### config.mk
export PLATFORM = asap7
export DESIGN_NAME = moving_average1_inv_flat
export DESIGN_NICKNAME = d
export VERILOG_FILES = /design/src/rtl/moving_average1_inv_pkg.sv /design/src/rtl/moving_average1_inv_if.sv /design/src/rtl/moving_average1_inv_hist.sv /design/src/rtl/moving_average1_inv.sv /design/src/flat_wrapper.sv
export SDC_FILE = /design/constraint.sdc
export NUM_CORES = 1
export LEC_CHECK = 0
export ABC_AREA = 1
export BUFFER_PORTS_ARGS = -buffer_cell BUFx2_ASAP7_75t_R
export CAP_MARGIN = 20
export CORE_AREA = 3 3 13.7 13.9
export CORNER = WC
export CTS_CLUSTER_DIAMETER = 30
export DETAILED_ROUTE_END_ITERATION = 8
export DIE_AREA = 0 0 16.7 16.9
export PLACE_DENSITY = 0.59
export SETUP_SLACK_MARGIN = 10.0
export SKIP_LAST_GASP = 1
export SYNTH_ARGS = -nofsm -noshare
export SYNTH_HDL_FRONTEND = slang
export SYNTH_HIERARCHICAL = 1
export SYNTH_MINIMUM_KEEP_SIZE = 0
export SYNTH_SLANG_ARGS = --single-unit
### constraint.sdc
# times in ps, capacitances in fF
create_clock -name system1000 -period 690 [get_ports system1000]
set_clock_uncertainty 10 [all_clocks]
set_input_delay 69 -clock system1000 [delete_from_list [all_inputs] [get_ports system1000]]
set_output_delay 69 -clock system1000 [all_outputs]
set_load 0.5 [all_outputs]
### src/rtl/moving_average1_inv_pkg.sv
// Shared types for the MovingAverage1 family: moving-sum encoder and its inverse.
//   MA1_WIDTH / MA1_DEPTH : default sample width and encoder window length
//   array_of_4_signed_8   : tap history at default sizes
//   inv_state_t           : decoder warm-up state
package MovingAverage1_types;

  localparam int unsigned MA1_WIDTH = 8;
  localparam int unsigned MA1_DEPTH = 4;

  typedef logic signed [MA1_WIDTH-1:0] array_of_4_signed_8 [MA1_DEPTH];
  typedef array_of_4_signed_8 array_of_DEPTH_signed_WIDTH;

  typedef enum logic {
    WARMUP = 1'b0,
    STEADY = 1'b1
  } inv_state_t;

endpackage

### src/rtl/moving_average1_inv_if.sv
// Valid/ready stream bundle for the moving-sum decoder.
//   in_valid/in_ready/in_sum           : encoded running-sum input
//   out_valid/out_ready/out_sample     : recovered sample output
//   out_warm                           : decoder history fully primed
//   master = upstream/downstream side, slave = decoder side
interface moving_average1_inv_if
  import MovingAverage1_types::*;
#(
  parameter int unsigned WIDTH = MA1_WIDTH
);
  logic                    in_valid;
  logic                    in_ready;
  logic signed [WIDTH-1:0] in_sum;
  logic                    out_valid;
  logic                    out_ready;
  logic signed [WIDTH-1:0] out_sample;
  logic                    out_warm;

  modport master (
    output in_valid, in_sum, out_ready,
    input  in_ready, out_valid, out_sample, out_warm
  );

  modport slave (
    input  in_valid, in_sum, out_ready,
    output in_ready, out_valid, out_sample, out_warm
  );
endinterface

### src/rtl/moving_average1_inv_hist.sv
// DEPTH-deep shift register of decoded samples; exposes the oldest tap.
//   system1000 / system1000_rstn : clock, async active-low reset
//   shift_en : push din (one accepted sample)
//   clr      : synchronous clear to the encoder's zero history
//   din      : newly decoded sample
//   oldest   : hist[DEPTH-1], the sample leaving the encoder window
module moving_average1_inv_hist
  import MovingAverage1_types::*;
#(
  parameter int unsigned WIDTH = MA1_WIDTH,
  parameter int unsigned DEPTH = MA1_DEPTH
) (
  input  logic                    system1000,
  input  logic                    system1000_rstn,
  input  logic                    shift_en,
  input  logic                    clr,
  input  logic signed [WIDTH-1:0] din,
  output logic signed [WIDTH-1:0] oldest
);

  logic signed [WIDTH-1:0] hist_q [DEPTH];

  // Shift register: newest at index 0
  always_ff @(posedge system1000 or negedge system1000_rstn) begin
    if (!system1000_rstn) begin
      for (int i = 0; i < int'(DEPTH); i++) hist_q[i] <= '0;
    end else if (clr) begin
      for (int i = 0; i < int'(DEPTH); i++) hist_q[i] <= '0;
    end else if (shift_en) begin
      hist_q[0] <= din;
      for (int i = 1; i < int'(DEPTH); i++) hist_q[i] <= hist_q[i-1];
    end
  end

  assign oldest = hist_q[DEPTH-1];

endmodule

### src/rtl/moving_average1_inv.sv
// Inverse of the DEPTH-tap moving-sum encoder: x[n] = y[n] - y[n-1] + x[n-DEPTH].
//   system1000      : clock, rising edge
//   system1000_rstn : async active-low reset
//   sync_clr        : synchronous realignment to encoder reset state
//   bus (slave)     : in_valid/in_ready/in_sum, out_valid/out_ready/out_sample, out_warm
module moving_average1_inv
  import MovingAverage1_types::*;
#(
  parameter int unsigned WIDTH = MA1_WIDTH,
  parameter int unsigned DEPTH = MA1_DEPTH
) (
  input  logic                system1000,
  input  logic                system1000_rstn,
  input  logic                sync_clr,
  moving_average1_inv_if.slave bus
);

  localparam int unsigned CNT_W = $clog2(DEPTH + 1);

  inv_state_t              state_q, state_d;
  logic [CNT_W-1:0]        cnt_q, cnt_d;
  logic                    warm_q, warm_d;
  logic                    valid_q;
  logic signed [WIDTH-1:0] sample_q;
  logic signed [WIDTH-1:0] prev_q;
  logic signed [WIDTH-1:0] oldest;
  logic signed [WIDTH-1:0] x_c;
  logic                    ready_c;
  logic                    accept_c;

  // One-entry output register: accept whenever the slot is empty or draining
  assign ready_c  = !sync_clr && (!valid_q || bus.out_ready);
  assign accept_c = bus.in_valid && ready_c;

  // Modular difference restores the sample exactly across encoder wrap-around
  assign x_c = bus.in_sum - prev_q + oldest;

  moving_average1_inv_hist #(
    .WIDTH (WIDTH),
    .DEPTH (DEPTH)
  ) u_hist (
    .system1000      (system1000),
    .system1000_rstn (system1000_rstn),
    .shift_en        (accept_c),
    .clr             (sync_clr),
    .din             (x_c),
    .oldest          (oldest)
  );

  // Warm-up FSM state register
  always_ff @(posedge system1000 or negedge system1000_rstn) begin
    if (!system1000_rstn) begin
      state_q <= WARMUP;
      cnt_q   <= '0;
      warm_q  <= 1'b0;
    end else begin
      state_q <= state_d;
      cnt_q   <= cnt_d;
      warm_q  <= warm_d;
    end
  end

  // Warm-up FSM next state: count accepts until the window is full
  always_comb begin
    state_d = state_q;
    cnt_d   = cnt_q;
    warm_d  = warm_q;
    if (sync_clr) begin
      state_d = WARMUP;
      cnt_d   = '0;
      warm_d  = 1'b0;
    end else if (accept_c) begin
      case (state_q)
        WARMUP: begin
          cnt_d = cnt_q + 1'b1;
          if (cnt_q == CNT_W'(DEPTH - 1)) begin
            state_d = STEADY;
            warm_d  = 1'b1;
          end
        end
        STEADY: ;
        default: state_d = WARMUP;
      endcase
    end
  end

  // Output register and previous-sum tracking
  always_ff @(posedge system1000 or negedge system1000_rstn) begin
    if (!system1000_rstn) begin
      valid_q  <= 1'b0;
      sample_q <= '0;
      prev_q   <= '0;
    end else if (sync_clr) begin
      valid_q <= 1'b0;
      prev_q  <= '0;
    end else if (accept_c) begin
      valid_q  <= 1'b1;
      sample_q <= x_c;
      prev_q   <= bus.in_sum;
    end else if (bus.out_ready) begin
      valid_q <= 1'b0;
    end
  end

  assign bus.in_ready   = ready_c;
  assign bus.out_valid  = valid_q;
  assign bus.out_sample = sample_q;
  assign bus.out_warm   = warm_q;

endmodule
### src/flat_wrapper.sv
// flat-port wrapper written by rule: the top's interface ports become plain ports
module moving_average1_inv_flat import MovingAverage1_types::*;
#(
  parameter int unsigned WIDTH = MA1_WIDTH,
  parameter int unsigned DEPTH = MA1_DEPTH
)
  (system1000, system1000_rstn, sync_clr, bus_in_valid, bus_in_sum, bus_out_ready, bus_in_ready, bus_out_valid, bus_out_sample, bus_out_warm);
  moving_average1_inv_if #(.WIDTH(WIDTH)) bus_i ();
  input  logic system1000;
  input  logic system1000_rstn;
  input  logic sync_clr;
  input wire logic [$bits(bus_i.in_valid)-1:0] bus_in_valid;
  input wire logic [$bits(bus_i.in_sum)-1:0] bus_in_sum;
  input wire logic [$bits(bus_i.out_ready)-1:0] bus_out_ready;
  output wire logic [$bits(bus_i.in_ready)-1:0] bus_in_ready;
  output wire logic [$bits(bus_i.out_valid)-1:0] bus_out_valid;
  output wire logic [$bits(bus_i.out_sample)-1:0] bus_out_sample;
  output wire logic [$bits(bus_i.out_warm)-1:0] bus_out_warm;
  assign bus_i.in_valid = bus_in_valid;
  assign bus_i.in_sum = bus_in_sum;
  assign bus_i.out_ready = bus_out_ready;
  assign bus_in_ready = bus_i.in_ready;
  assign bus_out_valid = bus_i.out_valid;
  assign bus_out_sample = bus_i.out_sample;
  assign bus_out_warm = bus_i.out_warm;
  moving_average1_inv #(.WIDTH(WIDTH), .DEPTH(DEPTH)) u_core (.system1000(system1000), .system1000_rstn(system1000_rstn), .sync_clr(sync_clr), .bus(bus_i));
endmodule
==> impl_results.md, run 1 <==
* Cells after Synth at 365
* Yosys reg bits at 54
* Die X at 16.7 µm
* Status: complete, no violations
* Cell Area, Placed at 52.3 µm²
* P_leak at 462 nW
* Final Cycle Share at 89.8%
* Routed via count at 2792
* First-pass GRT wire length at 1310 µm
* Grt M3 use at 6.54%
* GPL Wtd Cong at 0.545
* Gr ovfl total at 0
* Wl on M2 at 327 µm
* Setup TNS at 0 ps
* M4 Usage GRT at 1.94%
* Vias in the first global route at 2666
* CTS tree: built
* Final Hold Fails at 0
* Area growth from synthesis to layout at 10.2%
* Peak supply drop at 0.00106 V
* Tmin final at 620 ps
* TritonCTS Buffers at 5
* Max-slew violation count at 0
* Area of the die at 282 µm²
* # diodes at 0
* Clk slew on worst S/H paths at 45 ps
* Critical Path Sink Type: register
* Worst-path maximum fanout at 35
* YS warnings at 34
* Post-route ant nets at 0
* Post-route cell area at 53.2 µm²
* Pin count of the biggest net entering global routing at 37
* Required @ worst endpoint at 736 ps
* Routed M3 length at 377 µm
* Unrepaired setup endpoints after global routing: false
* Post-synthesis sequential area ratio at 42.4%
* Crit path kind: register to register
* Row count at 39
* DR iter-0 viols at 74
* Actual slew at the worst max-slew pin at 251 ps
* Nets at 441
* Hold Buf Count CTS at 0
* CTS resizes at 0
* Hold path endpoint: u_core/prev_q[1]$_DFFE_PN0P_
* Count of unique library cells instantiated by Yosys at 29
* FF-to-FF setup slack at 70 ps
* Share of layout cells above drive strength 1 at 24.2%
* Vias per std cell at 5.58
* Die H at 16.9 µm
* R2R depth at 7
* Detail Placement HPWL at 618 µm
* Setup bufs post-CTS at 0
* H-Tree Level Count at 2
* Arr. time, crit path at 666 ps
* Routed wl M4 at 76 µm
* End-of-flow core utilization at 47.5%
* Reg2Reg Capture Point: u_core/u_hist/oldest[3]$_DFFE_PN0P_
* Max cap viols at 0
* Max Buffers Root-to-Sink at 2
* Layout Cells excl Fill at 500
* Avg Inst Size Synth at 0.132 µm²
* IO buf count at 23
* Root buf cell: BUFx4
* GRT Overall Usage at 3.51%
* Ys flop type: DFFASRHQNx1
* Pwr dens at 2990 mW/mm²
* Endpoints failing setup at 0
* WHS Path Cells at 2
* GR peak layer: M2
* Worst min-delay path category: primary input to register
* Initial Util at 43.1%
* Drt drc at 0
* Number of I/O pins at 24
* Asr flop ratio synth at 100%
* Slew headroom at 21.7%
* Final WL at 803 µm
* Avg WL per Cell at 1.61 µm
* Placed cells at 492
* FMAX at 1610 MHz
* DR pass1 iterations at 3
* Crit start category: register
* RR Startpoint: u_core/bus.out_valid$_DFFE_PN0P_
* Clk Latency, worst-skew pair at 87 ps
* Core Region at 112 µm²
* M2 Use GR at 7.67%
* Clock Sinks at 54
* Mapped cell area at 48.3 µm²
* Hold Crit Start: bus_in_sum[1]
## logic make-up (layout without fill, tap and decap cells)
group / Yosys count / in the layout / share of synthesized area, %
flops: 54 / 54 / 42.4
buf+inv: 99 / 104 / 11.6
simple gates: 142 / 142 / 27.4
fa+ha+maj: 9 / 9 / 3.50
other cells: 2 / 54 / 0.181
compound gates: 47 / 47 / 10.9
xor+xnor: 12 / 12 / 4.01
## report_power, final
group          total [mW]  switching (mW)  internal [mW]
clock              0.0423          0.0235         0.0187
combinational      0.0572          0.0316         0.0253
sequential         0.0596         0.00336         0.0561
total               0.159          0.0585          0.100
## worst max-delay path by stage
stage,from,slack (ps),cells past startpoint,endpoint
floorplan,u_core/u_hist/oldest[3]$_DFFE_PN0P_,139,15,u_core/u_hist/hist_q[30]$_DFFE_PN0P_
global placement,sync_clr,38,7,u_core/u_hist/oldest[4]$_DFFE_PN0P_
detailed placement,sync_clr,28,7,u_core/u_hist/oldest[6]$_DFFE_PN0P_
CTS,u_core/bus.out_valid$_DFFE_PN0P_,66,7,u_core/u_hist/oldest[6]$_DFFE_PN0P_
global route,u_core/bus.out_valid$_DFFE_PN0P_,31,7,u_core/u_hist/oldest[6]$_DFFE_PN0P_
finish,u_core/bus.out_valid$_DFFE_PN0P_,70,7,u_core/u_hist/oldest[3]$_DFFE_PN0P_
## area by class of cell
cell class	count	area, µm²
tap	78	2.27
timing repair buffer	26	1.92
multi-input combinational	210	22.1
inverter	70	3.12
clock buffer	7	0.860
clock inverter	1	0.102
fill	636	58.8
sequential	54	20.5
tie	54	2.36
## synthesized netlist by cell type (7+ instances only)
master	instances	area, µm²
BUFx2	20	1.46
NAND2x1	65	5.69
AO32x1	8	0.933
NAND2x2	11	1.60
FAx1	7	1.43
NOR2x1	26	2.27
DFFASRHQNx1	54	20.5
OR2x2	8	0.700
XOR2x2	9	1.44
AND2x2	25	2.19
INVx1	67	2.93
AOI21x1	22	2.57
## per-stage QoR
step | power, mW | setup WS (ps) | hold slack, ps
2_1_floorplan | 0.109 | 139 | 30.8
3_3_place_gp | 0.119 | 37.9 | 93.4
3_5_place_dp | 0.119 | 27.7 | 93.8
4_1_cts | 0.161 | 66.2 | 0.162
5_1_grt | 0.166 | 30.9 | 0.903
6_report | 0.159 | 70.2 | 3.30
## state kept, by name (all words and copies together), names as in the netlist
register,flops
u_core/u_hist/hist_q,24
u_core/bus.out_sample,8
u_core/prev_q,8
u_core/u_hist/oldest,8
u_core/cnt_q,3
u_core/bus.out_valid,1
u_core/bus.out_warm,1
u_core/state_q,1
## critical path, cell delays in order, from the launching register on
cell,delay (ps)
DFFASRHQNx1,108
NOR2x1,31
NOR2x1,51
NAND2x1,98
INVx3,110
NOR2x2,109
NAND2x1,42
NAND2x2,26
## metal layers
layer / part of all wire, % / vias to the layer above
M7: 0 / -
M6: 0 / 0
M5: 2.7 / 0
M4: 9.5 / 17
M3: 47 / 81
M2: 41 / 1589
M1: - / 1105
## cells in the final DEF, fill, tap and decap left out, types with 9 or more instances in the layout
cell type / n
INVx1: 67
TIEHIx1: 54
AOI21x1: 22
DFFASRHQNx1: 54
NOR2x1: 26
NAND2x1: 65
AND2x2: 25
BUFx2: 24
NAND2x2: 11
XOR2x2: 9
Note: power is estimated with default switching activity, not from simulation.
==> inputs of run 2 (changes only) <==
==> constraint.sdc (replaced) <==
# times in ps, capacitances in fF
create_clock -name system1000 -period 690 [get_ports system1000]
set_clock_uncertainty 10 [all_clocks]
set_input_delay 0 -clock system1000 [delete_from_list [all_inputs] [get_ports system1000]]
set_output_delay 0 -clock system1000 [all_outputs]
set_load 0.5 [all_outputs]
==> impl_results.md, run 2 (synthesized netlist as in run 1, its figures left out) <==
* Status: complete, no violations
* CTS tree: built
* Die X at 16.7 µm
* Actual slew at the worst max-slew pin at 230 ps
* Vias per std cell at 5.43
* First-pass GRT wire length at 1380 µm
* Clk slew on worst S/H paths at 47 ps
* GPL Wtd Cong at 0.517
* H-Tree Level Count at 2
* Clock Sinks at 54
* Worst hold slack at 6.21 ps
* Final Hold Fails at 0
* Area of the die at 282 µm²
* Critical Path Sink Type: register
* Drt drc at 0
* Worst-path maximum fanout at 36
* Top reg by flops: u_core/u_hist/hist_q
* Final Cycle Share at 90.5%
* Avg WL per Cell at 1.54 µm
* DR pass1 iterations at 2
* Routed via count at 2906
* Top Metal Used: M5
* Share of layout cells above drive strength 1 at 30.0%
* Number of I/O pins at 24
* Commonest non-fill, non-tap cell in the layout: INVx1
* Max FFs per register at 24
* Slew headroom at 28.1%
* # diodes at 0
* Commonest non-fill, non-tap cells in the layout: INVx1 (67), NAND2x1 (65), BUFx2 (59)
* Max cap viols at 0
* GRT Overall Usage at 3.72%
* Wl on M2 at 336 µm
* Pwr dens at 2870 mW/mm²
* Gr ovfl total at 0
* Setup bufs post-CTS at 0
* Cell Area, Placed at 52.3 µm²
* Row count at 39
* Endpoints failing setup at 0
* Peak supply drop at 0.00105 V
* Power, Total at 0.160 mW
* Arr. time, crit path at 672 ps
* Post-route ant nets at 0
* Detail Placement HPWL at 606 µm
* Routed M3 length at 390 µm
* DR iter-0 viols at 49
* Unrepaired setup endpoints after global routing: false
* Crit path kind: register to register
* Routed wl M4 at 77 µm
* Crit start category: register
* Required @ worst endpoint at 737 ps
* Area growth from synthesis to layout at 15.4%
* Die H at 16.9 µm
* Core Region at 112 µm²
* Initial Util at 43.1%
* Fill cell total of the finished layout at 608
* FMAX at 1600 MHz
* IO buf count at 23
* Max Buffers Root-to-Sink at 2
* Root buf cell: BUFx4
* Tmin final at 625 ps
* P_leak at 501 nW
* Final WL at 823 µm
* Worst min-delay path category: primary input to register
* Post-route cell area at 55.7 µm²
* TritonCTS Buffers at 5
* Vias in the first global route at 2803
* Pin count of the biggest net entering global routing at 37
* Setup TNS at 0 ps
* Max-slew violation count at 0
* Clk Latency, worst-skew pair at 88 ps
* Nets at 476
==> run 2: changes by cell type in the layout (fill, tap and decap cells not counted) <==
cell	before	now
BUFx8	2	0
BUFx10	0	1
BUFx3	2	3
BUFx2	24	59
==> run 2: layout make-up <==
type	instances	area, µm²	share of cell area, %
multi-input combinational	210	22.1	39.7
sequential	54	20.5	36.7
timing repair buffer	61	4.49	8.06
inverter	70	3.12	5.60
tie	54	2.36	4.24
tap	78	2.27	4.08
clock buffer	7	0.787	1.41
clock inverter	1	0.102	0.183
==> run 2: timing repair <==
| item | 4_1_cts | 5_1_grt |
|---|---|---|
| hold buffers | 35 | 0 |
| endpoints found under the hold margin | 36 | 0 |
| gates resized for setup | 0 | 0 |
==> run 2: path summary, 6_finish.rpt <==
| kind | from | endpoint | slack (ps) | cells past startpoint |
|---|---|---|---|---|
| worst max-delay path | u_core/bus.out_valid$_DFFE_PN0P_ | u_core/u_hist/oldest[3]$_DFFE_PN0P_ | 65 | 7 |
| worst min-delay path | bus_in_valid | u_core/prev_q[0]$_DFFE_PN0P_ | 6 | 4 |
| worst max register to register | u_core/bus.out_valid$_DFFE_PN0P_ | u_core/u_hist/oldest[3]$_DFFE_PN0P_ | 65 | 7 |
| worst min register to register | u_core/bus.out_sample[1]$_DFFE_PN0P_ | u_core/bus.out_sample[1]$_DFFE_PN0P_ | 92 | 2 |
| max in group asynchronous | system1000_rstn | u_core/u_hist/oldest[2]$_DFFE_PN0P_ | 595 | 5 |
| min in group asynchronous | system1000_rstn | u_core/bus.out_sample[3]$_DFFE_PN0P_ | 20 | 5 |
==> run 2: through the flow <==
| step | utilization, % | setup slack, ps | std cells |
|---|---|---|---|
| 6_report | 49.8 | 65.2 | 535 |
| 5_1_grt | 49.8 | 27.5 | 535 |
| 4_1_cts | 49.8 | 66.6 | 535 |
| 3_5_place_dp | 46.7 | 75.9 | 492 |
| 3_3_place_gp | 46.7 | 86.7 | 492 |
| 2_1_floorplan | - | 139 | 417 |
==> run 2: worst max-delay path, stage by stage, from the launching register on <==
cell	delay, ps
DFFASRHQNx1	108
NOR2x1	31
NOR2x1	52
NAND2x1	92
INVx3	110
NOR2x2	111
NAND2x1	43
NAND2x2	26
==> run 2: per-layer routing <==
layer / vias to the layer above / global-route usage (%)
M2: 1635 / 8.23
M4: 17 / 1.93
M1: 1176 / -
M7: - / 0
M6: 0 / 0
M3: 78 / 7.03
M5: 0 / 0.929
==> run 2: report_power, final <==
| part | switching [mW] | internal [mW] | leakage [nW] |
|---|---|---|---|
| Sequential | 0.00331 | 0.0561 | 107 |
| Clock | 0.0234 | 0.0169 | 15.2 |
| Combinational | 0.0321 | 0.0275 | 379 |
==> inputs of run 3 (changes only) <==
--- a/config.mk
+++ b/config.mk
@@ -8,11 +8,11 @@
 export ABC_AREA = 1
 export BUFFER_PORTS_ARGS = -buffer_cell BUFx2_ASAP7_75t_R
 export CAP_MARGIN = 20
-export CORE_AREA = 3 3 13.7 13.9
+export CORE_AREA = 0.8 0.8 11.5 11.7
 export CORNER = WC
 export CTS_CLUSTER_DIAMETER = 30
 export DETAILED_ROUTE_END_ITERATION = 8
-export DIE_AREA = 0 0 16.7 16.9
+export DIE_AREA = 0 0 12.3 12.5
 export PLACE_DENSITY = 0.59
 export SETUP_SLACK_MARGIN = 10.0
 export SKIP_LAST_GASP = 1
==> impl_results.md, run 3 (synthesized netlist as in run 1, its figures left out) <==
* Clk Latency, worst-skew pair at 87 ps
* Max-slew violation count at 0
* Power, Total at 0.162 mW
* Top reg by flops: u_core/u_hist/hist_q
* Tmin final at 628 ps
* Commonest non-fill, non-tap cells in the layout: INVx1 (67), NAND2x1 (65), BUFx2 (61)
* Final WL at 765 µm
* Routed M3 length at 388 µm
* Routed via count at 2922
* Max Buffers Root-to-Sink at 2
* Worst hold slack at 5.26 ps
* H-Tree Level Count at 2
* Vias per std cell at 5.43
* Crit path kind: register to register
* Die X at 12.3 µm
* Worst min-delay path category: primary input to register
* Gr ovfl total at 0
* GPL Wtd Cong at 0.526
* Crit. path cell count at 7
* End-of-flow core utilization at 48.7%
* GRT Overall Usage at 6.68%
* Clk slew on worst S/H paths at 44 ps
* Arr. time, crit path at 676 ps
* Unrepaired setup endpoints after global routing: false
* Crit start category: register
* FMAX at 1590 MHz
* Fill cell total of the finished layout at 613
* CP Cell Sequence: NOR2x1, NOR2x1, NAND2x1, INVx3, NOR2x2, NAND2x1, NAND2x2
* DR pass1 iterations at 2
* Root buf cell: BUFx4
* Post-route ant nets at 0
* Row count at 40
* Slowest-stage cell, CP: NOR2x2
* Commonest non-fill, non-tap cell in the layout: INVx1
* Share of layout cells above drive strength 1 at 30.1%
* IO buf count at 23
* Endpoints failing setup at 0
* Area of the die at 154 µm²
* Drt drc at 0
* Avg WL per Cell at 1.42 µm
* CTS tree: built
* Detail Placement HPWL at 563 µm
* Max cap viols at 0
* Clock Sinks at 54
* WP buf/inv at 1
* FF/Latch Area at 20.5 µm²
* Post-route cell area at 56.0 µm²
* # diodes at 0
* Pwr dens at 2900 mW/mm²
* Core Region at 115 µm²
* CP delay by family, top: simple AND/OR/NAND/NOR gates
* Nets at 477
* CTS resizes at 0
* Status: complete, no violations
* Initial Util at 42.0%
* Final Hold Fails at 0
* Required @ worst endpoint at 737 ps
* Max FFs per register at 24
* Slew headroom at 27.8%
* Area growth from synthesis to layout at 15.9%
* R2R depth at 7
* P_leak at 504 nW
* Die H at 12.5 µm
* Routed wl M4 at 39 µm
* TritonCTS Buffers at 5
* Pin count of the biggest net entering global routing at 36
* Final Cycle Share at 91.1%
* Peak supply drop at 0.00112 V
* Actual slew at the worst max-slew pin at 231 ps
* First-pass GRT wire length at 1310 µm
* Vias in the first global route at 2829
* Number of I/O pins at 24
* Setup TNS at 0 ps
* Cell Area, Placed at 52.4 µm²
* WHS Path Cells at 4
* Wl on M2 at 321 µm
* Worst-path maximum fanout at 35
* Slowest cell delay on critical path at 113 ps
* Critical Path Sink Type: register
* Area of the multi-input gates at 22.1 µm²
* DR iter-0 viols at 63
-- run 3: cell types whose count changed in the layout (fill, tap and decap cells not counted), sizes merged --
cell,delta
BUF,+1
-- run 3: layout make-up --
type,count,share of cell area (%)
clock buffers,7,1.64
repair buffers,62,8.15
flip-flops and latches,54,36.6
well taps,80,4.17
multi-input cells,210,39.5
inverters,70,5.57
tie cells,54,4.22
clock inverters,1,0.130
-- run 3: stage by stage --
stage	cells	setup WS [ps]
2_1_floorplan	417	139
3_3_place_gp	494	81.7
3_5_place_dp	494	70.2
4_1_cts	538	63.8
5_1_grt	538	34.0
6_report	538	61.5
-- run 3: path summary, 6_finish.rpt --
kind,from,endpoint,slack [ps]
setup reg to reg,u_core/bus.out_valid$_DFFE_PN0P_,u_core/u_hist/oldest[2]$_DFFE_PN0P_,62
max in group asynchronous,system1000_rstn,u_core/u_hist/oldest[2]$_DFFE_PN0P_,577
hold / removal,sync_clr,u_core/cnt_q[0]$_DFFE_PN0P_,5
hold reg to reg,u_core/u_hist/hist_q[30]$_DFFE_PN0P_,u_core/u_hist/hist_q[22]$_DFFE_PN0P_,92
min in group asynchronous,system1000_rstn,u_core/prev_q[5]$_DFFE_PN0P_,11
setup / recovery,u_core/bus.out_valid$_DFFE_PN0P_,u_core/u_hist/oldest[2]$_DFFE_PN0P_,62
-- run 3: where the power goes --
group	internal (mW)	leakage, nW	switching (mW)
combinational	0.0274	379	0.0318
clock	0.0203	17.8	0.0226
sequential	0.0562	107	0.00344
total	0.104	504	0.0578
-- run 3: per-layer routing --
| metal | GRT usage [%] | part of all wire (%) |
|---|---|---|
| M6 | 0 | 0 |
| M5 | 1.43 | 2.0 |
| M4 | 1.73 | 5.1 |
| M2 | 15.4 | 42 |
| M3 | 14.0 | 51 |
| M7 | 0 | 0 |
-- run 3: what timing repair did --
item | in CTS | in global routing
setup endpoints to repair | 0 | 0
hold endpoints to repair | 56 | 0
hold buffers | 36 | 0
setup buffers | 0 | 0
-- run 3: worst register-to-register path: cells and delay by family, from the launching register on --
family | cells | stage delay (ps)
AND/OR/NAND/NOR | 6 | 374
flip-flops | 1 | 108
buffers and inverters | 1 | 108
